<file path="src/rtl/atm_pkg.sv">
// Shared types for the ATM transaction engine: op codes, response status codes,
// engine FSM states and the index-width helper.
package atm_pkg;

    typedef enum logic {
        OP_WITHDRAW = 1'b0,
        OP_BALANCE  = 1'b1
    } op_t;

    typedef enum logic [2:0] {
        STAT_OK       = 3'd0,
        STAT_BAD_CARD = 3'd1,
        STAT_BAD_PIN  = 3'd2,
        STAT_LOCKED   = 3'd3,
        STAT_NO_FUNDS = 3'd4,
        STAT_LIMIT    = 3'd5
    } stat_t;

    typedef enum logic [1:0] {
        S_IDLE,
        S_SEARCH,
        S_CHECK,
        S_RESP
    } state_t;

    // Wide enough for MAX_TRIES up to 7.
    localparam int CNT_W = 3;

    // Index width; a single-entry table still needs a 1-bit index port.
    function automatic int atm_clog2(input int n);
        return (n <= 2) ? 1 : $clog2(n);
    endfunction

endpackage

</file>
<file path="src/rtl/atm_txn_engine_if.sv">
// Request/response handshake between the card front-end (master) and the
// transaction engine (slave).
interface atm_txn_engine_if #(
    parameter int CARD_W = 10,
    parameter int PIN_W  = 11,
    parameter int BAL_W  = 11
);
    import atm_pkg::*;

    logic              req_valid;
    logic              req_ready;
    op_t               req_op;
    logic [CARD_W-1:0] req_card;
    logic [PIN_W-1:0]  req_pin;
    logic [BAL_W-1:0]  req_amt;
    logic              resp_valid;
    stat_t             resp_stat;
    logic [BAL_W-1:0]  resp_bal;

    modport master (
        output req_valid, req_op, req_card, req_pin, req_amt,
        input  req_ready, resp_valid, resp_stat, resp_bal
    );

    modport slave (
        input  req_valid, req_op, req_card, req_pin, req_amt,
        output req_ready, resp_valid, resp_stat, resp_bal
    );

endinterface

</file>
<file path="src/rtl/atm_acct_table.sv">
// Account table: card/PIN/balance storage plus valid, fail-count and lock state per entry.
// With ATM_DAILY_LIMIT_EN defined it also keeps a per-entry daily spent counter.
module atm_acct_table
    import atm_pkg::*;
#(
    parameter int  N_USERS = 8,
    parameter int  CARD_W  = 10,
    parameter int  PIN_W   = 11,
    parameter int  BAL_W   = 11,
    localparam int IDX_W   = atm_clog2(N_USERS)
) (
    input  logic              clk,
    input  logic              rst,
    input  logic              wr_en,
    input  logic              wr_cfg,
    input  logic [IDX_W-1:0]  wr_idx,
    input  logic [CARD_W-1:0] wr_card,
    input  logic [PIN_W-1:0]  wr_pin,
    input  logic [BAL_W-1:0]  wr_bal,
    input  logic [CNT_W-1:0]  wr_fails,
    input  logic              wr_lock,
`ifdef ATM_DAILY_LIMIT_EN
    input  logic              day_clr,
    input  logic [BAL_W:0]    wr_spent,
    output logic [BAL_W:0]    rd_spent,
`endif
    input  logic [IDX_W-1:0]  rd_idx,
    output logic              rd_valid,
    output logic [CARD_W-1:0] rd_card,
    output logic [PIN_W-1:0]  rd_pin,
    output logic [BAL_W-1:0]  rd_bal,
    output logic [CNT_W-1:0]  rd_fails,
    output logic              rd_lock
);

    logic [CARD_W-1:0]  card_mem [N_USERS];
    logic [PIN_W-1:0]   pin_mem  [N_USERS];
    logic [BAL_W-1:0]   bal_mem  [N_USERS];
    logic [N_USERS-1:0] valid_q;
    logic [N_USERS-1:0] lock_q;
    logic [CNT_W-1:0]   fails_q  [N_USERS];
    logic               wr_ok;

    assign wr_ok = wr_en && (int'(wr_idx) < N_USERS);

    // NOTE: data arrays carry no reset; the valid bits alone decide whether an entry is visible.
    always_ff @(posedge clk) begin
        if (wr_ok) begin
            bal_mem[wr_idx] <= wr_bal;
            if (wr_cfg) begin
                card_mem[wr_idx] <= wr_card;
                pin_mem[wr_idx]  <= wr_pin;
            end
        end
    end

    // NOTE: sequential state uses non-blocking assignments so every flop samples pre-edge values.
    always_ff @(posedge clk) begin
        if (rst) begin
            valid_q <= '0;
            lock_q  <= '0;
            for (int i = 0; i < N_USERS; i++) fails_q[i] <= '0;
        end else if (wr_ok) begin
            if (wr_cfg) begin
                valid_q[wr_idx] <= 1'b1;
                lock_q[wr_idx]  <= 1'b0;
                fails_q[wr_idx] <= '0;
            end else begin
                lock_q[wr_idx]  <= wr_lock;
                fails_q[wr_idx] <= wr_fails;
            end
        end
    end

`ifdef ATM_DAILY_LIMIT_EN
    logic [BAL_W:0] spent_q [N_USERS];

    // day_clr wins over a same-cycle spend update.
    always_ff @(posedge clk) begin
        if (rst || day_clr) begin
            for (int i = 0; i < N_USERS; i++) spent_q[i] <= '0;
        end else if (wr_ok && !wr_cfg) begin
            spent_q[wr_idx] <= wr_spent;
        end
    end

    assign rd_spent = spent_q[rd_idx];
`endif

    assign rd_valid = valid_q[rd_idx];
    assign rd_card  = card_mem[rd_idx];
    assign rd_pin   = pin_mem[rd_idx];
    assign rd_bal   = bal_mem[rd_idx];
    assign rd_fails = fails_q[rd_idx];
    assign rd_lock  = lock_q[rd_idx];

endmodule

</file>
<file path="src/rtl/atm_txn_engine.sv">
// ATM transaction engine: scans the account table, authenticates, and serves WITHDRAW/BALANCE
// with fixed N_USERS+2 latency. Define ATM_DAILY_LIMIT_EN to build the daily withdraw cap.
module atm_txn_engine
    import atm_pkg::*;
#(
    parameter int  N_USERS   = 8,
    parameter int  CARD_W    = 10,
    parameter int  PIN_W     = 11,
    parameter int  BAL_W     = 11,
    parameter int  MAX_TRIES = 3,
    parameter int  DAY_LIMIT = 500,
    localparam int IDX_W     = atm_clog2(N_USERS)
) (
    input  logic              clk,
    input  logic              rst,
    input  logic              cfg_we,
    input  logic [IDX_W-1:0]  cfg_idx,
    input  logic [CARD_W-1:0] cfg_card,
    input  logic [PIN_W-1:0]  cfg_pin,
    input  logic [BAL_W-1:0]  cfg_bal,
    input  logic              day_clr,
    atm_txn_engine_if.slave   txn
);

    state_t            state_q, state_d;
    logic              ready_q, accept, cfg_ok;
    op_t               op_q;
    logic [CARD_W-1:0] card_q;
    logic [PIN_W-1:0]  pin_q;
    logic [BAL_W-1:0]  amt_q;
    logic [IDX_W-1:0]  scan_q, hit_q, rd_idx;
    logic              found_q;
    logic              resp_valid_q;
    stat_t             resp_stat_q;
    logic [BAL_W-1:0]  resp_bal_q;

    logic              rd_valid, rd_lock;
    logic [CARD_W-1:0] rd_card;
    logic [PIN_W-1:0]  rd_pin;
    logic [BAL_W-1:0]  rd_bal;
    logic [CNT_W-1:0]  rd_fails;

    stat_t             chk_stat;
    logic [BAL_W-1:0]  chk_bal, upd_bal;
    logic [CNT_W-1:0]  upd_fails, fails_inc;
    logic              upd_en, upd_lock;

    assign accept = txn.req_valid && ready_q;
    assign cfg_ok = cfg_we && (state_q == S_IDLE);
    assign rd_idx = (state_q == S_SEARCH) ? scan_q : hit_q;

    always_ff @(posedge clk) begin
        if (rst) state_q <= S_IDLE;
        else     state_q <= state_d;
    end

    // NOTE: assign every always_comb output a default first so no path infers a latch.
    always_comb begin
        state_d = state_q;
        unique case (state_q)
            S_IDLE:   if (accept) state_d = S_SEARCH;
            S_SEARCH: if (scan_q == IDX_W'(N_USERS - 1)) state_d = S_CHECK;
            S_CHECK:  state_d = S_RESP;
            S_RESP:   state_d = S_IDLE;
            default:  state_d = S_IDLE;
        endcase
    end

`ifdef ATM_DAILY_LIMIT_EN
    logic [BAL_W:0]   rd_spent, upd_spent;
    logic [BAL_W+1:0] spend_sum;
    assign spend_sum = {1'b0, rd_spent} + {2'b00, amt_q};
`else
    logic unused_cfg;
    assign unused_cfg = day_clr ^ (DAY_LIMIT != 0);
`endif

    // Outcome of the CHECK cycle, in priority order.
    always_comb begin
        chk_stat  = STAT_OK;
        chk_bal   = '0;
        upd_en    = 1'b0;
        upd_bal   = rd_bal;
        upd_fails = '0;
        upd_lock  = rd_lock;
        fails_inc = (rd_fails == '1) ? rd_fails : rd_fails + 1'b1;
`ifdef ATM_DAILY_LIMIT_EN
        upd_spent = rd_spent;
`endif
        if (!found_q) begin
            chk_stat = STAT_BAD_CARD;
        end else if (rd_lock) begin
            chk_stat = STAT_LOCKED;
        end else if (rd_pin != pin_q) begin
            chk_stat  = STAT_BAD_PIN;
            upd_en    = 1'b1;
            upd_fails = fails_inc;
            upd_lock  = (fails_inc >= CNT_W'(MAX_TRIES));
        end else begin
            upd_en  = 1'b1;
            chk_bal = rd_bal;
            if (op_q == OP_WITHDRAW) begin
                if (amt_q > rd_bal) begin
                    chk_stat = STAT_NO_FUNDS;
`ifdef ATM_DAILY_LIMIT_EN
                end else if (spend_sum > (BAL_W + 2)'(DAY_LIMIT)) begin
                    chk_stat = STAT_LIMIT;
                    chk_bal  = '0;
`endif
                end else begin
                    chk_bal = rd_bal - amt_q;
                    upd_bal = rd_bal - amt_q;
`ifdef ATM_DAILY_LIMIT_EN
                    upd_spent = spend_sum[BAL_W:0];
`endif
                end
            end
        end
    end

    always_ff @(posedge clk) begin
        if (rst) begin
            ready_q      <= 1'b0;
            resp_valid_q <= 1'b0;
            resp_stat_q  <= STAT_OK;
            resp_bal_q   <= '0;
            found_q      <= 1'b0;
            scan_q       <= '0;
            hit_q        <= '0;
            op_q         <= OP_WITHDRAW;
            card_q       <= '0;
            pin_q        <= '0;
            amt_q        <= '0;
        end else begin
            ready_q      <= (state_d == S_IDLE);
            resp_valid_q <= (state_q == S_RESP);
            if (accept) begin
                op_q    <= txn.req_op;
                card_q  <= txn.req_card;
                pin_q   <= txn.req_pin;
                amt_q   <= txn.req_amt;
                scan_q  <= '0;
                found_q <= 1'b0;
            end
            // Full scan every time keeps the latency independent of where the card sits.
            if (state_q == S_SEARCH) begin
                scan_q <= scan_q + 1'b1;
                if (!found_q && rd_valid && rd_card == card_q) begin
                    found_q <= 1'b1;
                    hit_q   <= scan_q;
                end
            end
            if (state_q == S_CHECK) begin
                resp_stat_q <= chk_stat;
                resp_bal_q  <= chk_bal;
            end
        end
    end

    atm_acct_table #(
        .N_USERS (N_USERS),
        .CARD_W  (CARD_W),
        .PIN_W   (PIN_W),
        .BAL_W   (BAL_W)
    ) u_table (
        .clk      (clk),
        .rst      (rst),
        .wr_en    (cfg_ok || (state_q == S_CHECK && upd_en)),
        .wr_cfg   (cfg_ok),
        .wr_idx   (cfg_ok ? cfg_idx : hit_q),
        .wr_card  (cfg_card),
        .wr_pin   (cfg_pin),
        .wr_bal   (cfg_ok ? cfg_bal : upd_bal),
        .wr_fails (upd_fails),
        .wr_lock  (upd_lock),
`ifdef ATM_DAILY_LIMIT_EN
        .day_clr  (day_clr),
        .wr_spent (upd_spent),
        .rd_spent (rd_spent),
`endif
        .rd_idx   (rd_idx),
        .rd_valid (rd_valid),
        .rd_card  (rd_card),
        .rd_pin   (rd_pin),
        .rd_bal   (rd_bal),
        .rd_fails (rd_fails),
        .rd_lock  (rd_lock)
    );

    assign txn.req_ready  = ready_q;
    assign txn.resp_valid = resp_valid_q;
    assign txn.resp_stat  = resp_stat_q;
    assign txn.resp_bal   = resp_bal_q;

endmodule

</file>
<file path="src/flat_wrapper.sv">
// flat-port wrapper written by rule: the top's interface ports become plain ports
module atm_txn_engine_flat import atm_pkg::*;
#(
    parameter int  N_USERS   = 8,
    parameter int  CARD_W    = 10,
    parameter int  PIN_W     = 11,
    parameter int  BAL_W     = 11,
    parameter int  MAX_TRIES = 3,
    parameter int  DAY_LIMIT = 500,
    localparam int IDX_W     = atm_clog2(N_USERS)
)
  (clk, rst, cfg_we, cfg_idx, cfg_card, cfg_pin, cfg_bal, day_clr, txn_req_valid, txn_req_op, txn_req_card, txn_req_pin, txn_req_amt, txn_req_ready, txn_resp_valid, txn_resp_stat, txn_resp_bal);
  atm_txn_engine_if #(.CARD_W(CARD_W), .PIN_W(PIN_W), .BAL_W(BAL_W)) txn_i ();
  input  logic clk;
  input  logic rst;
  input  logic cfg_we;
  input  logic [IDX_W-1:0] cfg_idx;
  input  logic [CARD_W-1:0] cfg_card;
  input  logic [PIN_W-1:0] cfg_pin;
  input  logic [BAL_W-1:0] cfg_bal;
  input  logic day_clr;
  input wire logic [$bits(txn_i.req_valid)-1:0] txn_req_valid;
  input wire logic [$bits(txn_i.req_op)-1:0] txn_req_op;
  input wire logic [$bits(txn_i.req_card)-1:0] txn_req_card;
  input wire logic [$bits(txn_i.req_pin)-1:0] txn_req_pin;
  input wire logic [$bits(txn_i.req_amt)-1:0] txn_req_amt;
  output wire logic [$bits(txn_i.req_ready)-1:0] txn_req_ready;
  output wire logic [$bits(txn_i.resp_valid)-1:0] txn_resp_valid;
  output wire logic [$bits(txn_i.resp_stat)-1:0] txn_resp_stat;
  output wire logic [$bits(txn_i.resp_bal)-1:0] txn_resp_bal;
  assign txn_i.req_valid = txn_req_valid;
  assign txn_i.req_op = txn_req_op;
  assign txn_i.req_card = txn_req_card;
  assign txn_i.req_pin = txn_req_pin;
  assign txn_i.req_amt = txn_req_amt;
  assign txn_req_ready = txn_i.req_ready;
  assign txn_resp_valid = txn_i.resp_valid;
  assign txn_resp_stat = txn_i.resp_stat;
  assign txn_resp_bal = txn_i.resp_bal;
  atm_txn_engine #(.N_USERS(N_USERS), .CARD_W(CARD_W), .PIN_W(PIN_W), .BAL_W(BAL_W), .MAX_TRIES(MAX_TRIES), .DAY_LIMIT(DAY_LIMIT)) u_core (.clk(clk), .rst(rst), .cfg_we(cfg_we), .cfg_idx(cfg_idx), .cfg_card(cfg_card), .cfg_pin(cfg_pin), .cfg_bal(cfg_bal), .day_clr(day_clr), .txn(txn_i));
endmodule
</file>
<file path="config.mk">
export PLATFORM = asap7
export DESIGN_NAME = atm_txn_engine_flat
export DESIGN_NICKNAME = d
export VERILOG_FILES = /design/src/rtl/atm_pkg.sv /design/src/rtl/atm_txn_engine_if.sv /design/src/rtl/atm_acct_table.sv /design/src/rtl/atm_txn_engine.sv /design/src/flat_wrapper.sv
export SDC_FILE = /design/constraint.sdc
export NUM_CORES = 1
export LEC_CHECK = 0
export ABC_AREA = 1
export BUFFER_PORTS_ARGS = -buffer_cell BUFx2_ASAP7_75t_R
export CAP_MARGIN = 30
export CORE_ASPECT_RATIO = 1.4
export CORE_MARGIN = 1
export CORE_UTILIZATION = 55
export CORNER = TC
export CTS_CLUSTER_SIZE = 30
export DETAILED_ROUTE_END_ITERATION = 12
export GPL_TIMING_DRIVEN = 0
export PLACE_DENSITY = 0.74
export SKIP_LAST_GASP = 1
export SLEW_MARGIN = 20
export SYNTH_ARGS = -nofsm -noshare
export SYNTH_HDL_FRONTEND = slang
export SYNTH_SLANG_ARGS = --single-unit
</file>
<file path="constraint.sdc">
# times in ps, capacitances in fF
create_clock -name clk -period 1060 [get_ports clk]
set_input_delay 212 -clock clk [delete_from_list [all_inputs] [get_ports clk]]
set_output_delay 212 -clock clk [all_outputs]
set_load 5 [all_outputs]
</file>
<file path="asap7_excerpts/config.mk">
# Some lines of asap7/config.mk
# A value set with ?= is a default, which the design's own settings replace.
export DONT_USE_CELLS          = *x1p*_ASAP7* *xp*_ASAP7*
export DONT_USE_CELLS          += SDF* ICG*
export MIN_ROUTING_LAYER       ?= M2
export MIN_CLK_ROUTING_LAYER   ?= M4
export MAX_ROUTING_LAYER       ?= M7
</file>
<file path="asap7_excerpts/tech.lef">
# Some lines of asap7/lef/asap7_tech_1x_201209.lef
LAYER M2
  TYPE ROUTING ;
  DIRECTION HORIZONTAL ;
  WIDTH 0.018 ;
  PITCH 0.045 0.036 ;
END M2
LAYER M3
  TYPE ROUTING ;
  DIRECTION VERTICAL ;
  PITCH 0.036 ;
  WIDTH 0.018 ;
END M3
LAYER M4
  TYPE ROUTING ;
  DIRECTION HORIZONTAL ;
  PITCH 0.048 ;
  WIDTH 0.024 ;
END M4
LAYER M5
  TYPE ROUTING ;
  DIRECTION VERTICAL ;
  PITCH 0.048 ;
  WIDTH 0.024 ;
END M5
LAYER M6
  TYPE ROUTING ;
  DIRECTION HORIZONTAL ;
  PITCH 0.064 ;
  WIDTH 0.032 ;
END M6
LAYER M7
  TYPE ROUTING ;
  DIRECTION VERTICAL ;
  PITCH 0.064 ;
  WIDTH 0.032 ;
  TYPE ROUTING ;
  DIRECTION VERTICAL ;
END M7
# Some lines of asap7/lef/asap7sc7p5t_28_R_1x_220121a.lef
SITE asap7sc7p5t
  CLASS CORE ;
  SIZE 0.054 BY 0.270 ;
END asap7sc7p5t
</file>
<file path="asap7_excerpts/setRC.tcl">
# Some lines of asap7/setRC.tcl
# kohm/um and fF/um, for estimates until the routed wires are extracted.
set_layer_rc -layer M2 -resistance 4.62311E-02 -capacitance 1.84542E-01
set_layer_rc -layer M3 -resistance 3.63251E-02 -capacitance 1.53955E-01
set_layer_rc -layer M4 -resistance 2.03083E-02 -capacitance 1.89434E-01
set_layer_rc -layer M5 -resistance 1.93005E-02 -capacitance 1.71593E-01
set_layer_rc -layer M6 -resistance 1.18619E-02 -capacitance 1.76146E-01
set_layer_rc -layer M7 -resistance 1.25311E-02 -capacitance 1.47030E-01
set_wire_rc -signal -resistance 3.23151E-02 -capacitance 1.73323E-01
set_wire_rc -clock -resistance 5.13971E-02 -capacitance 1.44549E-01
</file>
<file path="asap7_excerpts/cells.lib">
/* Parts of the Liberty data used for synthesis and timing (excerpt, values as in the source). It
   holds, for a selection of cell families, the type with the most instances after synthesis (run
   1). It also covers part of the worst setup path after synthesis (run 1). Delay tables are given
   for some arcs of that path. Of an arc's conditions, only those that set its delay on the path are
   kept. All files have the units and conditions of the first. Other cells, attributes and tables
   are omitted. */
/* asap7/lib/NLDM/asap7sc7p5t_AO_RVT_TT_nldm_211120.lib.gz */
library (asap7sc7p5t_AO_RVT_TT_nldm_211120) {
  delay_model : table_lookup;
  capacitive_load_unit (1,ff);
  leakage_power_unit : "1pW";
  time_unit : "1ps";
  voltage_unit : "1V";
  input_threshold_pct_fall : 50;
  input_threshold_pct_rise : 50;
  nom_temperature : 25;
  nom_voltage : 0.7;
  output_threshold_pct_fall : 50;
  output_threshold_pct_rise : 50;
  slew_lower_threshold_pct_fall : 10;
  slew_lower_threshold_pct_rise : 10;
  slew_upper_threshold_pct_fall : 90;
  slew_upper_threshold_pct_rise : 90;
  operating_conditions (PVT_0P7V_25C) {
    process : 1;
    temperature : 25;
    voltage : 0.7;
  }
  cell (AO21x1_ASAP7_75t_R) {
    area : 0.08748;
    leakage_power () {
      value : 121.333;
    }
    pin (Y) {
      direction : output;
      function : "(A1 * A2) + (B)";
      max_capacitance : 46.08;
    }
    pin (A1) {
      direction : input;
      capacitance : 0.556025;
      rise_capacitance : 0.556025;
      fall_capacitance : 0.547479;
    }
    pin (A2) {
      direction : input;
      capacitance : 0.57002;
      rise_capacitance : 0.57002;
      fall_capacitance : 0.56961;
    }
    pin (B) {
      direction : input;
      capacitance : 0.570737;
      rise_capacitance : 0.56451;
      fall_capacitance : 0.570737;
    }
  }
}
/* asap7/lib/NLDM/asap7sc7p5t_INVBUF_RVT_TT_nldm_220122.lib.gz */
library (asap7sc7p5t_INVBUF_RVT_TT_nldm_211120) {
  lu_table_template (delay_template_7x7_x1) {
    variable_1 : input_net_transition;
    variable_2 : total_output_net_capacitance;
  }
  cell (BUFx6f_ASAP7_75t_R) {
    area : 0.1458;
    pin (Y) {
      direction : output;
      function : "A";
      max_capacitance : 184.32;
      timing () {
        related_pin : "A";
        timing_sense : positive_unate;
        timing_type : combinational;
        cell_rise (delay_template_7x7_x1) {
          index_1 ("5, 10, 20, 40, 80, 160, 320");
          index_2 ("2.88, 5.76, 11.52, 23.04, 46.08, 92.16, 184.32");
          values ( \
            "14.6889, 17.1104, 21.3629, 29.3102, 44.8283, 75.684, 137.297", \
            "16.4199, 18.8364, 23.095, 31.0416, 46.5694, 77.4367, 139.047", \
            "19.7255, 22.1322, 26.3731, 34.3126, 49.7557, 80.5637, 142.182", \
            "24.7103, 27.1907, 31.4782, 39.4574, 54.9336, 85.8037, 147.427", \
            "31.5073, 34.1041, 38.4662, 46.4557, 61.9693, 92.7839, 154.335", \
            "40.4254, 43.3018, 47.886, 55.9021, 71.342, 102.21, 164.215", \
            "51.7087, 55.0676, 60.1395, 68.4044, 83.7605, 114.497, 176.085" \
          );
        }
      }
    }
    pin (A) {
      direction : input;
      capacitance : 1.20287;
      rise_capacitance : 1.20169;
      fall_capacitance : 1.20287;
    }
  }
  cell (INVx1_ASAP7_75t_R) {
    area : 0.04374;
    leakage_power () {
      value : 51.1588;
    }
    pin (Y) {
      direction : output;
      function : "!A";
      max_capacitance : 46.08;
    }
    pin (A) {
      direction : input;
      capacitance : 0.619928;
      rise_capacitance : 0.619928;
      fall_capacitance : 0.619647;
    }
  }
}
/* asap7/lib/NLDM/asap7sc7p5t_OA_RVT_TT_nldm_211120.lib.gz */
library (asap7sc7p5t_OA_RVT_TT_nldm_211120) {
  cell (OAI21x1_ASAP7_75t_R) {
    area : 0.11664;
    leakage_power () {
      value : 140.085;
    }
    pin (Y) {
      direction : output;
      function : "(!A1 * !A2) + (!B)";
      max_capacitance : 46.08;
    }
    pin (A1) {
      direction : input;
      capacitance : 1.1124;
      rise_capacitance : 1.1124;
      fall_capacitance : 1.09705;
    }
    pin (A2) {
      direction : input;
      capacitance : 0.952497;
      rise_capacitance : 0.952497;
      fall_capacitance : 0.952422;
    }
    pin (B) {
      direction : input;
      capacitance : 1.25069;
      rise_capacitance : 1.24855;
      fall_capacitance : 1.25069;
    }
  }
}
/* asap7/lib/NLDM/asap7sc7p5t_SEQ_RVT_TT_nldm_220123.lib */
library (asap7sc7p5t_SEQ_RVT_TT_nldm_220123) {
  cell (DFFHQNx1_ASAP7_75t_R) {
    area : 0.2916;
    leakage_power () {
      value : 229.737;
    }
    pin (QN) {
      direction : output;
      function : "IQN";
      max_capacitance : 46.08;
    }
    pin (CLK) {
      direction : input;
      capacitance : 0.474736;
      rise_capacitance : 0.474467;
      fall_capacitance : 0.474736;
    }
    pin (D) {
      direction : input;
      capacitance : 0.558822;
      rise_capacitance : 0.558822;
      fall_capacitance : 0.555706;
    }
    ff (IQN,IQNN) {
      clocked_on : "CLK";
      next_state : "!D";
    }
  }
}
/* asap7/lib/NLDM/asap7sc7p5t_SIMPLE_RVT_TT_nldm_211120.lib.gz */
library (asap7sc7p5t_SIMPLE_RVT_TT_nldm_211120) {
  lu_table_template (delay_template_7x7_x1) {
    variable_1 : input_net_transition;
    variable_2 : total_output_net_capacitance;
  }
  cell (FAx1_ASAP7_75t_R) {
    area : 0.20412;
    pin (CON) {
      direction : output;
      function : "(!A * !B) + (!A * !CI) + (!B * !CI)";
      max_capacitance : 46.08;
      timing () {
        related_pin : "CI";
        timing_sense : negative_unate;
        timing_type : combinational;
        when : "(A * !B)";
        cell_fall (delay_template_7x7_x1) {
          index_1 ("5, 10, 20, 40, 80, 160, 320");
          index_2 ("0.72, 1.44, 2.88, 5.76, 11.52, 23.04, 46.08");
          values ( \
            "14.1164, 18.3907, 26.7797, 43.4338, 76.6163, 142.876, 275.386", \
            "15.781, 20.0678, 28.4641, 45.1133, 78.242, 144.532, 277.067", \
            "18.8853, 23.1991, 31.6901, 48.2413, 81.5051, 147.708, 280.161", \
            "24.4416, 29.6789, 38.1638, 54.9147, 88.1026, 154.165, 286.558", \
            "31.9266, 38.7484, 50.0536, 68.5818, 101.608, 168.002, 300.428", \
            "41.321, 50.6733, 65.5858, 90.7151, 128.481, 194.464, 326.891", \
            "53.2781, 65.7191, 86.0098, 119.375, 171.071, 249.173, 382.006" \
          );
        }
      }
    }
    pin (SN) {
      direction : output;
      function : "(A * B * !CI) + (A * !B * CI) + (!A * B * CI) + (!A * !B * !CI)";
      max_capacitance : 46.08;
    }
    pin (A) {
      direction : input;
      capacitance : 1.82696;
      rise_capacitance : 1.82329;
      fall_capacitance : 1.82696;
    }
    pin (B) {
      direction : input;
      capacitance : 1.99671;
      rise_capacitance : 1.99586;
      fall_capacitance : 1.99671;
    }
    pin (CI) {
      direction : input;
      capacitance : 1.49446;
      rise_capacitance : 1.4923;
      fall_capacitance : 1.49446;
    }
  }
  cell (NOR2x1_ASAP7_75t_R) {
    area : 0.08748;
    leakage_power () {
      value : 82.0628;
    }
    pin (Y) {
      direction : output;
      function : "(!A * !B)";
      max_capacitance : 46.08;
    }
    pin (A) {
      direction : input;
      capacitance : 1.00136;
      rise_capacitance : 0.963743;
      fall_capacitance : 1.00136;
    }
    pin (B) {
      direction : input;
      capacitance : 1.01718;
      rise_capacitance : 1.01718;
      fall_capacitance : 1.01471;
    }
  }
}
</file>
# ---- The excerpt's cells in the synthesized netlist (run 1)
# cell_type count total_area_um2
set synth_cell_usage {}
lappend synth_cell_usage {DFFHQNx1 354 103.226}
lappend synth_cell_usage {NOR2x1 345 30.181}
lappend synth_cell_usage {AO21x1 330 28.868}
lappend synth_cell_usage {INVx1 215 9.404}
lappend synth_cell_usage {OAI21x1 180 20.995}
lappend synth_cell_usage {BUFx6f 13 1.895}
lappend synth_cell_usage {FAx1 1 0.204}
lappend synth_cell_usage {{types not in the excerpt (33)} 953 100.777}
lappend synth_cell_usage {total 2391 295.551}

# ---- Worst setup path after synthesis (run 1), arc by arc
# Ideal clock, no wire load.
dict set report synth_launch {
  kind {register -> register}
  launch_clock_arrival_ps 0.0
}
# cell_type arc edge_in_out input_transition_ps fanout load_fF arc_delay_ps t_out_ps
set synth_path_arcs {}
lappend synth_path_arcs {DFFHQNx1 CLK->QN rise->rise 0.0 1 1.20 48.4 48.4}
lappend synth_path_arcs {BUFx6f A->Y rise->rise 22.5 6 8.07 24.5 72.9}
lappend synth_path_arcs {INVx4 A->Y rise->fall 16.3 5 6.10 12.2 85.1}
lappend synth_path_arcs {NAND2x2 B->Y fall->rise 14.0 10 9.71 28.6 113.7}
lappend synth_path_arcs {NAND2x2 B->Y rise->fall 50.5 9 8.58 30.3 143.9}
lappend synth_path_arcs {NAND2x2 A->Y fall->rise 38.2 10 10.98 42.0 185.9}
lappend synth_path_arcs {INVx3 A->Y rise->fall 58.3 5 6.66 24.6 210.5}
lappend synth_path_arcs {BUFx12f A->Y fall->fall 27.9 10 11.02 26.2 236.6}
lappend synth_path_arcs {BUFx12f A->Y fall->fall 12.4 10 12.20 21.6 258.2}
lappend synth_path_arcs {AOI21x1 B->Y fall->rise 12.7 2 1.57 16.1 274.3}
lappend synth_path_arcs {INVx1 A->Y rise->fall 23.7 2 1.95 16.1 290.4}
lappend synth_path_arcs {NAND2x1 B->Y fall->rise 18.4 3 3.04 22.7 313.1}
lappend synth_path_arcs {FAx1 CI->CON rise->fall 34.4 3 2.86 36.2 349.3}
lappend synth_path_arcs {INVx1 A->Y fall->rise 52.6 1 1.21 21.2 370.5}
lappend synth_path_arcs {NAND3x1 C->Y rise->fall 24.2 1 0.96 13.2 383.7}
lappend synth_path_arcs {AOI21x1 A2->Y fall->rise 17.8 2 1.80 18.0 401.7}
lappend synth_path_arcs {AOI21x1 A2->Y rise->fall 25.5 2 1.87 15.7 417.4}
lappend synth_path_arcs {XOR2x2 A->Y fall->rise 19.8 1 0.96 35.8 453.1}
lappend synth_path_arcs {NOR2x1 A->Y rise->fall 10.8 2 1.54 13.6 466.7}
lappend synth_path_arcs {OAI21x1 A2->Y fall->rise 16.2 1 1.10 14.8 481.5}
lappend synth_path_arcs {AOI21x1 A1->Y rise->fall 19.6 8 7.70 32.7 514.2}
lappend synth_path_arcs {AOI21x1 A2->Y fall->rise 52.5 1 0.56 18.3 532.5}
dict set report synth_path_end {
  arrival_time_ps 532.5
  required_ps 1038.4
  slack_ps 505.9
}

==> flow_summary.json, run 1 <==
{
  "outcome": "complete, no violations",
  "gp_congestion": 0.637,
  "cp-start-kind": "flop",
  "netlist_area_um2": 296,
  "fp.dieArea_um2": 635,
  "p_int_mw": 1.03,
  "period_needed_ps": 676,
  "core_um2": 533,
  "cts_made_buffers": 20,
  "ctsResizeCount": 0,
  "post-synth-top-count-cell": "DFFHQNx1",
  "vias": 21962,
  "min_path_type": "reg -> reg",
  "cp-end-kind": "flop",
  "crit_type": "reg -> reg",
  "numPortBuffers": 86,
  "synth-seq-area-share_pct": 34.9,
  "grt_pass1_wl_um": 11600,
  "synth_common_cells": "354 x DFFHQNx1, 345 x NOR2x1, 330 x AO21x1, 301 x AOI21x1, 215 x INVx1",
  "tightest_slew_ps": 150,
  "synth_async_sr_flop_share_pct": 0,
  "grt_util_m4_pct": 1.94,
  "start_util_pct": 55.4,
  "post-route-period-util_pct": 63.7,
  "nets": 2573,
  "finalHoldViolations": 0,
  "worstPathMaxFanout": 10,
  "cts_tree": "done",
  "fmax_mhz": 1480,
  "dieWidth_um": 21.6,
  "groute.usage.overall_pct": 15.0,
  "grt_overflow": 0,
  "grtUsagem2_pct": 31.2,
  "comb_power_share_pct": 38.8,
  "whs_path_depth": 1,
  "synth_area_per_cell_um2": 0.124,
  "rsz0062_at_grt": "false",
  "pwr-share-clk_pct": 19.3,
  "routedWlPerCell_um": 2.93,
  "grt-busiest-layer": "M3",
  "yosysTopAreaCell": "DFFHQNx1",
  "diodes": 0,
  "clockRootBuffer": "BUFx8",
  "yosys.area.top_type_share_pct": 34.9,
  "syn_inst": 2391,
  "synth.top_cells.by_area": "DFFHQNx1 35%, AOI21x1 12%, NOR2x1 10%, AO21x1 9.8%, OAI21x1 7.1%",
  "synthToLayoutAreaGrowth_pct": 7.22,
  "drv_cap": 0,
  "postCtsSetupBuffers": 0,
  "peakVddDrop_mv": 1.61,
  "max_slew_margin_pct": 53.2,
  "fp.dieH_um": 29.4,
  "m3_usage_pct": 34.3,
  "ios": 89,
  "cellPowerDensity_nw_per_um2": 5090,
  "final_layout_size_suffix_gt1_share_pct": 21.9,
  "arrival_ps": 754,
  "grt_pass1_vias": 19888,
  "placementRows": 101,
  "swShare_pct": 36.2,
  "synth_cell_types": 40,
  "power.leakage_nw": 273,
  "power_switching_mw": 0.584,
  "ys_ff_latch": 354,
  "route.detailed.drc": 0,
  "cts.clk_slew.worst_paths_ps": 19,
  "reg2reg_slack_ps": 384,
  "htree_levels": 1,
  "setup_viol": 0,
  "hpwl_um": 6080,
  "first_pass_iters": 4,
  "cts.path.max_buffers": 3,
  "p_seq_share_pct": 41.9,
  "reg2reg_depth": 20,
  "vias_per_cell": 8.09,
  "first_iter_violations": 391,
  "ant_nets": 0,
  "postCtsHoldBufs": 0,
  "setup_tns_ps": 0,
  "total_power_mw": 1.61,
  "final_core_util_pct": 59.4,
  "routed_wirelength_um": 7960,
  "synth_top_flop_cell": "DFFHQNx1",
  "clk_latency_ps": 94,
  "ys_warn_count": 1,
  "grt_max_degree": 26,
  "fin_worst_skew_ps": 9.52,
  "drv_slew": 0,
  "critPathRequiredTime_ps": 1138,
  "syn-num-nets": 2465,
  "n_fill_cell": 2837,
  "clock-sinks": 354
}
[layer usage]
layer	vias to the layer above	wire length, um
M7	-	8
M6	2	5
M5	4	362
M4	209	682
M3	1306	4300
M2	12281	2600
M1	8160	-
[power by group through the flow]
stage,clock [mW],combinational [mW],sequential (mW)
2_1_floorplan,0,0.548,0.680
3_3_place_gp,0,0.611,0.688
3_5_place_dp,0,0.619,0.690
4_1_cts,0.309,0.621,0.676
5_1_grt,0.320,0.651,0.682
6_report,0.311,0.625,0.676
[kinds of logic (layout without fill, tap and decap cells)]
group,after synthesis,count (layout),share of synthesized area (%)
AOI/OAI and AO/OA,965,965,34.5
xor gates and xnor gates,14,14,0.760
adders and majority gates,1,1,0.0691
buffers and inverters,377,499,7.82
DFF,354,354,34.9
and+or+nand+nor,680,680,21.9
[area by class of cell]
cell class,count,area (um^2),area share (%)
Sequential cell,354,103,32.6
Multi-Input combinational cell,1660,169,53.4
Clock buffer,30,7.99,2.52
Clock inverter,6,1.18,0.373
Inverter,221,9.83,3.10
Buffer,156,13.3,4.20
Timing Repair Buffer,86,6.27,1.98
Tap cell,202,5.89,1.86
[layout by cell type, fill, tap and decap left out, types with 38 or more instances in the layout]
| cell type | instances |
|---|---|
| DFFHQNx1 | 354 |
| NOR2x1 | 345 |
| AO21x1 | 330 |
| AOI21x1 | 301 |
| INVx1 | 215 |
| BUFx2 | 200 |
| OAI21x1 | 180 |
| AND2x2 | 118 |
| OA21x2 | 107 |
| NAND2x1 | 94 |
| NAND3x1 | 45 |
| AND3x1 | 38 |
[worst paths after layout]
path | from | endpoint
setup / recovery | u_core.state_q[0]$_SDFF_PP0_ | u_core.u_table.bal_mem[7][6]$_DFFE_PP_
hold / removal | u_core.u_table.lock_q[7]$_SDFFE_PP0P_ | u_core.u_table.lock_q[7]$_SDFFE_PP0P_
setup reg to reg | u_core.state_q[0]$_SDFF_PP0_ | u_core.u_table.bal_mem[7][6]$_DFFE_PP_
hold reg to reg | u_core.u_table.lock_q[7]$_SDFFE_PP0P_ | u_core.u_table.lock_q[7]$_SDFFE_PP0P_
[critical path: stages, from the launching register on]
cell,delay (ps)
DFFHQNx1,55
BUFx6f,25
INVx4,13
NAND3x1,62
BUFx3,56
BUFx2,53
AOI21x1,26
OAI21x1,27
AOI21x1,17
INVx1,21
NAND2x1,22
FAx1,45
INVx1,21
NAND3x1,22
AOI21x1,17
AOI21x1,21
XOR2x2,31
NOR2x1,15
OAI21x1,13
AOI21x1,52
AOI21x1,20
[registers in the layout, indices dropped and copies added, names as in the netlist]
name,cells
u_core.pin_q,11
u_core.txn.req_ready,1
u_core.u_table.fails_q,24
u_core.u_table.valid_q,8
u_core.u_table.pin_mem,88
u_core.u_table.lock_q,8
u_core.txn.resp_bal,11
u_core.u_table.card_mem,80
u_core.scan_q,3
u_core.txn.resp_stat,3
u_core.amt_q,11
u_core.state_q,2
u_core.found_q,1
u_core.card_q,10
u_core.u_table.bal_mem,88
u_core.op_q,1
u_core.hit_q,3
u_core.txn.resp_valid,1
[per-stage QoR]
stage / std cells / area [um^2] / hold slack (ps) / worst slack [ps]
floorplan: 2391 / 296 / 50.3 / 506
global placement: 2679 / 308 / 51.9 / 402
detailed placement: 2679 / 308 / 51.8 / 394
CTS: 2715 / 317 / 52.2 / 386
global route: 2715 / 317 / 54.5 / 359
finish: 2715 / 317 / 52.7 / 384
Power figures use the tool's default switching activity.
==> inputs of run 2 (changes only) <==
==> constraint.sdc (replaced) <==
# times in ps, capacitances in fF
create_clock -name clk -period 640 [get_ports clk]
set_input_delay 128 -clock clk [delete_from_list [all_inputs] [get_ports clk]]
set_output_delay 128 -clock clk [all_outputs]
set_load 5 [all_outputs]
==> flow_summary.json, run 2 (synthesized netlist as in run 1, its figures left out) <==
{
  "dieWidth_um": 21.6,
  "vias_per_cell": 8.06,
  "cts.clk_slew.worst_paths_ps": 21,
  "first_pass_iters": 4,
  "cp_num_buf_inv": 9,
  "post-route-period-util_pct": 97.8,
  "fp.dieH_um": 29.4,
  "synthToLayoutAreaGrowth_pct": 7.94,
  "min_path_type": "reg -> reg",
  "n_fill_cell": 2823,
  "cts.path.max_buffers": 3,
  "grt_max_degree": 26,
  "clock-sinks": 354,
  "drv_cap": 0,
  "diodes": 0,
  "period_needed_ps": 626,
  "setup_viol": 0,
  "reg.largest.list": "u_core.u_table.bal_mem: 88 flops, u_core.u_table.pin_mem: 88 flops, u_core.u_table.card_mem: 80 flops",
  "fin_worst_skew_ps": 10.4,
  "critPathRequiredTime_ps": 713,
  "numPortBuffers": 86,
  "cp-start-kind": "flop",
  "gp_congestion": 0.637,
  "layout_common_cells": "354 x DFFHQNx1, 344 x NOR2x1, 330 x AO21x1",
  "outcome": "complete, no violations",
  "worstPathMaxFanout": 10,
  "clockRootBuffer": "BUFx8",
  "first_iter_violations": 340,
  "arrival_ps": 699,
  "grt_pass1_wl_um": 11600,
  "total_power_mw": 2.69,
  "postCtsHoldBufs": 0,
  "crit_type": "reg -> reg",
  "fp.dieArea_um2": 635,
  "cts_tree": "done",
  "grt_overflow": 0,
  "setup_tns_ps": 0,
  "ant_nets": 0,
  "fin_cells": 2728,
  "groute.usage.overall_pct": 15.0,
  "start_util_pct": 55.4,
  "final_common_cell": "DFFHQNx1",
  "crit_path_frequent_cell": "NAND2x2",
  "hpwl_um": 6080,
  "tightest_slew_ps": 146,
  "routedWlPerCell_um": 2.92,
  "power.leakage_nw": 276,
  "route.detailed.drc": 0,
  "htree_levels": 1,
  "rsz0062_at_grt": "true",
  "final_layout_size_suffix_gt1_share_pct": 22.5,
  "ios": 89,
  "drv_slew": 0,
  "final_core_util_pct": 59.8,
  "place_inst": 2679,
  "peakVddDrop_mv": 2.67,
  "cts_made_buffers": 20,
  "place_area_um2": 308,
  "vias": 21975,
  "clk_latency_ps": 94,
  "cp-end-kind": "flop",
  "placementRows": 101,
  "fmax_mhz": 1600,
  "worstPathCellList": "BUFx6f, INVx4, NAND2x2, NAND2x2, NAND2x2, INVx3, BUFx12f, BUFx12f, OAI21x1, INVx1, NOR2x2, INVx2, NAND2x2, AND2x2, INVx1, BUFx2, AND2x2, AOI21x1",
  "slowest_delay_ps": 56,
  "core_um2": 533,
  "grt_pass1_vias": 19905,
  "nets": 2586,
  "cellPowerDensity_nw_per_um2": 8420,
  "finalHoldViolations": 0,
  "startpoint": "u_core.state_q[0]$_SDFF_PP0_",
  "fin_area_um2": 319,
  "routed_wirelength_um": 7980,
  "critical_path.top_delay_family": "simple AND/OR/NAND/NOR gates",
  "holdCritStartpoint": "u_core.u_table.lock_q[1]$_SDFFE_PP0P_",
  "r2r_start": "u_core.state_q[0]$_SDFF_PP0_",
  "max_slew_margin_pct": 54.2,
  "crit_slowest_cell": "DFFHQNx1"
}
==> run 2: final cells by class <==
type | instances | area (um^2) | area share [%]
Multi-Input combinational cell | 1660 | 170 | 53.2
Sequential cell | 354 | 103 | 32.4
Buffer | 155 | 13.3 | 4.16
Inverter | 221 | 9.84 | 3.09
Timing Repair Buffer | 100 | 8.02 | 2.51
Clock buffer | 30 | 7.99 | 2.50
Tap cell | 202 | 5.89 | 1.85
Clock inverter | 6 | 1.18 | 0.370
==> run 2: through the flow <==
stage | setup slack [ps] | hold slack [ps]
3_5_place_dp | -26.3 | 51.8
2_1_floorplan | 85.9 | 50.3
3_3_place_gp | -18.3 | 51.9
6_report | 14.1 | 52.8
4_1_cts | 3.93 | 52.2
5_1_grt | -0.774 | 51.6
==> run 2: layer usage <==
metal  vias up  GRT usage (%)  wire length, um
M1        8184              -                -
M3        1356           34.5             4350
M4         199           1.92              709
M5           8           4.36              325
M6           6              0                2
M2       12222           31.1             2580
M7           -              0               10
==> run 2: power breakdown <==
part	switching, mW	internal, mW
clock	0.247	0.268
combinational	0.582	0.471
sequential	0.142	0.978
==> run 2: final timing paths <==
kind,cells after the start,endpoint,slack (ps)
worst max-delay path,18,u_core.u_table.bal_mem[1][3]$_DFFE_PP_,14
worst min-delay path,1,u_core.u_table.lock_q[1]$_SDFFE_PP0P_,53
worst max register to register,18,u_core.u_table.bal_mem[1][3]$_DFFE_PP_,14
worst min register to register,1,u_core.u_table.lock_q[1]$_SDFFE_PP0P_,53
==> run 2: timing repair <==
action / in CTS / in global routing
setup endpoints to repair: 76 / 89
setup buffers: 5 / 9
gates resized for setup: 5 / 3
pin swaps: 3 / 10
==> inputs of run 3 (changes only) <==
--- a/config.mk
+++ b/config.mk
@@ -7,7 +7,7 @@
 export LEC_CHECK = 0
 export ABC_AREA = 1
 export BUFFER_PORTS_ARGS = -buffer_cell BUFx2_ASAP7_75t_R
-export CAP_MARGIN = 30
+export CAP_MARGIN = 20
 export CORE_ASPECT_RATIO = 1.4
 export CORE_MARGIN = 1
 export CORE_UTILIZATION = 55
==> constraint.sdc (replaced) <==
# times in ps, capacitances in fF
create_clock -name clk -period 615 [get_ports clk]
set_input_delay 123 -clock clk [delete_from_list [all_inputs] [get_ports clk]]
set_output_delay 123 -clock clk [all_outputs]
set_load 5 [all_outputs]
==> flow_summary.json, run 3 (synthesized netlist as in run 1, its figures left out) <==
{
  "clock-sinks": 354,
  "ios": 89,
  "period_needed_ps": 604,
  "vias": 22303,
  "first_pass_iters": 4,
  "setup_ws_ps": 11.5,
  "grt_max_degree": 26,
  "fp.dieH_um": 29.4,
  "crit_type": "reg -> reg",
  "fin_worst_skew_ps": 10.3,
  "r2r_start": "u_core.state_q[0]$_SDFF_PP0_",
  "pre_cts_slack_ps": -51.3,
  "synthToLayoutAreaGrowth_pct": 9.59,
  "slowest_delay_ps": 55,
  "grt_pass1_wl_um": 11700,
  "cp-end-kind": "flop",
  "grt_overflow": 0,
  "fin_cells": 2767,
  "arrival_ps": 678,
  "setup_tns_ps": 0,
  "ant_nets": 0,
  "fmax_mhz": 1660,
  "holdCritStartpoint": "txn_req_card[8]",
  "cts_made_buffers": 20,
  "drv_slew": 0,
  "setup_viol": 0,
  "route.detailed.drc": 0,
  "reg.largest.list": "u_core.u_table.bal_mem: 88 flops, u_core.u_table.pin_mem: 88 flops, u_core.u_table.card_mem: 80 flops",
  "drv_cap": 0,
  "diodes": 0,
  "worstPathMaxFanout": 10,
  "nets": 2625,
  "numPortBuffers": 86,
  "routed_wirelength_um": 8040,
  "cts_tree": "done",
  "tightest_slew_ps": 150,
  "outcome": "complete, no violations",
  "start_util_pct": 55.4,
  "final_layout_size_suffix_gt1_share_pct": 24.0,
  "cts.path.max_buffers": 3,
  "worstPathCellList": "BUFx6f, INVx4, NAND2x2, NAND2x2, NAND2x2, BUFx3, BUFx4f, AOI21x1, INVx1, NAND3x1, NAND2x1, NOR2x1, NAND3x1, BUFx3, NAND2x1, XOR2x2, NOR2x1, NOR2x1, OAI21x1, BUFx6f, AOI21x1",
  "finalHoldViolations": 0,
  "startpoint": "u_core.state_q[0]$_SDFF_PP0_",
  "final_common_cell": "DFFHQNx1",
  "peakVddDrop_mv": 2.80,
  "cellPowerDensity_nw_per_um2": 8700,
  "critPathRequiredTime_ps": 689,
  "post-route-period-util_pct": 98.1,
  "vias_per_cell": 8.06,
  "layout_common_cells": "353 x DFFHQNx1, 341 x NOR2x1, 330 x AO21x1",
  "placementRows": 101,
  "gp_congestion": 0.637,
  "hpwl_um": 6080,
  "min_path_type": "in -> reg",
  "max_slew_margin_pct": 53.3,
  "cp-start-kind": "flop",
  "power.leakage_nw": 286,
  "cts.clk_slew.worst_paths_ps": 20,
  "groute.usage.overall_pct": 15.0,
  "htree_levels": 1,
  "clockRootBuffer": "BUFx8",
  "first_iter_violations": 373,
  "postCtsHoldBufs": 0,
  "core_um2": 533,
  "routedWlPerCell_um": 2.90,
  "crit_slowest_cell": "DFFHQNx1",
  "place_inst": 2679,
  "dieWidth_um": 21.6,
  "fp.dieArea_um2": 635,
  "clk_latency_ps": 94,
  "grt_pass1_vias": 19951
}
==> run 3: power by group <==
part           total, mW  internal, mW  switching (mW)
clock              0.537         0.279           0.258
combinational       1.12         0.505           0.612
sequential          1.17          1.02           0.148
total               2.82          1.80            1.02
==> run 3: final cells by class <==
type	count	area, um^2
fillers	2799	209
multi-input cells	1661	170
flip-flops and latches	354	103
plain buffers	156	14.2
repair buffers	137	11.6
inverters	221	9.90
clock buffers	30	7.99
well taps	202	5.89
clock inverters	6	1.18
==> run 3: metrics by stage <==
step	utilization [%]	area [um^2]	power, mW	hold WS [ps]
2_1_floorplan	-	296	2.12	50.3
3_3_place_gp	57.7	308	2.24	51.9
3_5_place_dp	57.7	308	2.26	51.8
4_1_cts	59.9	319	2.79	47.3
5_1_grt	60.8	324	2.89	46.6
6_report	60.8	324	2.82	50.3
==> run 3: timing repair <==
action	4_1_cts	5_1_grt
gates resized for setup	9	36
setup buffers	16	34
pin swaps	12	18
gates cloned	0	2
endpoints found under the setup margin	104	97
==> run 3: path summary, 6_finish.rpt <==
path                                            endpoint  slack [ps]  depth (start not counted)
setup / recovery  u_core.u_table.bal_mem[5][7]$_DFFE_PP_          11                         21
hold / removal             u_core.card_q[8]$_SDFFE_PP0P_          50                          2
setup reg to reg  u_core.u_table.bal_mem[5][7]$_DFFE_PP_          11                         21
hold reg to reg    u_core.u_table.lock_q[7]$_SDFFE_PP0P_          53                          1
==> run 3: worst max-delay path: cells and delay by family (launching register included) <==
| kind | cells | cell delay (ps) |
|---|---|---|
| AND/OR/NAND/NOR | 10 | 234 |
| XOR/XNOR | 1 | 34 |
| flip-flops | 1 | 55 |
| buffers and inverters | 7 | 174 |
| AO/OA/AOI/OAI | 3 | 61 |
==> run 3: routing by layer <==
metal	up-vias	GRT usage, %	wire length (um)
M7	-	0	0
M6	0	0	5
M5	4	4.21	306
M4	198	1.92	728
M3	1444	34.7	4400
M2	12393	31.2	2600
M1	8264	-	-
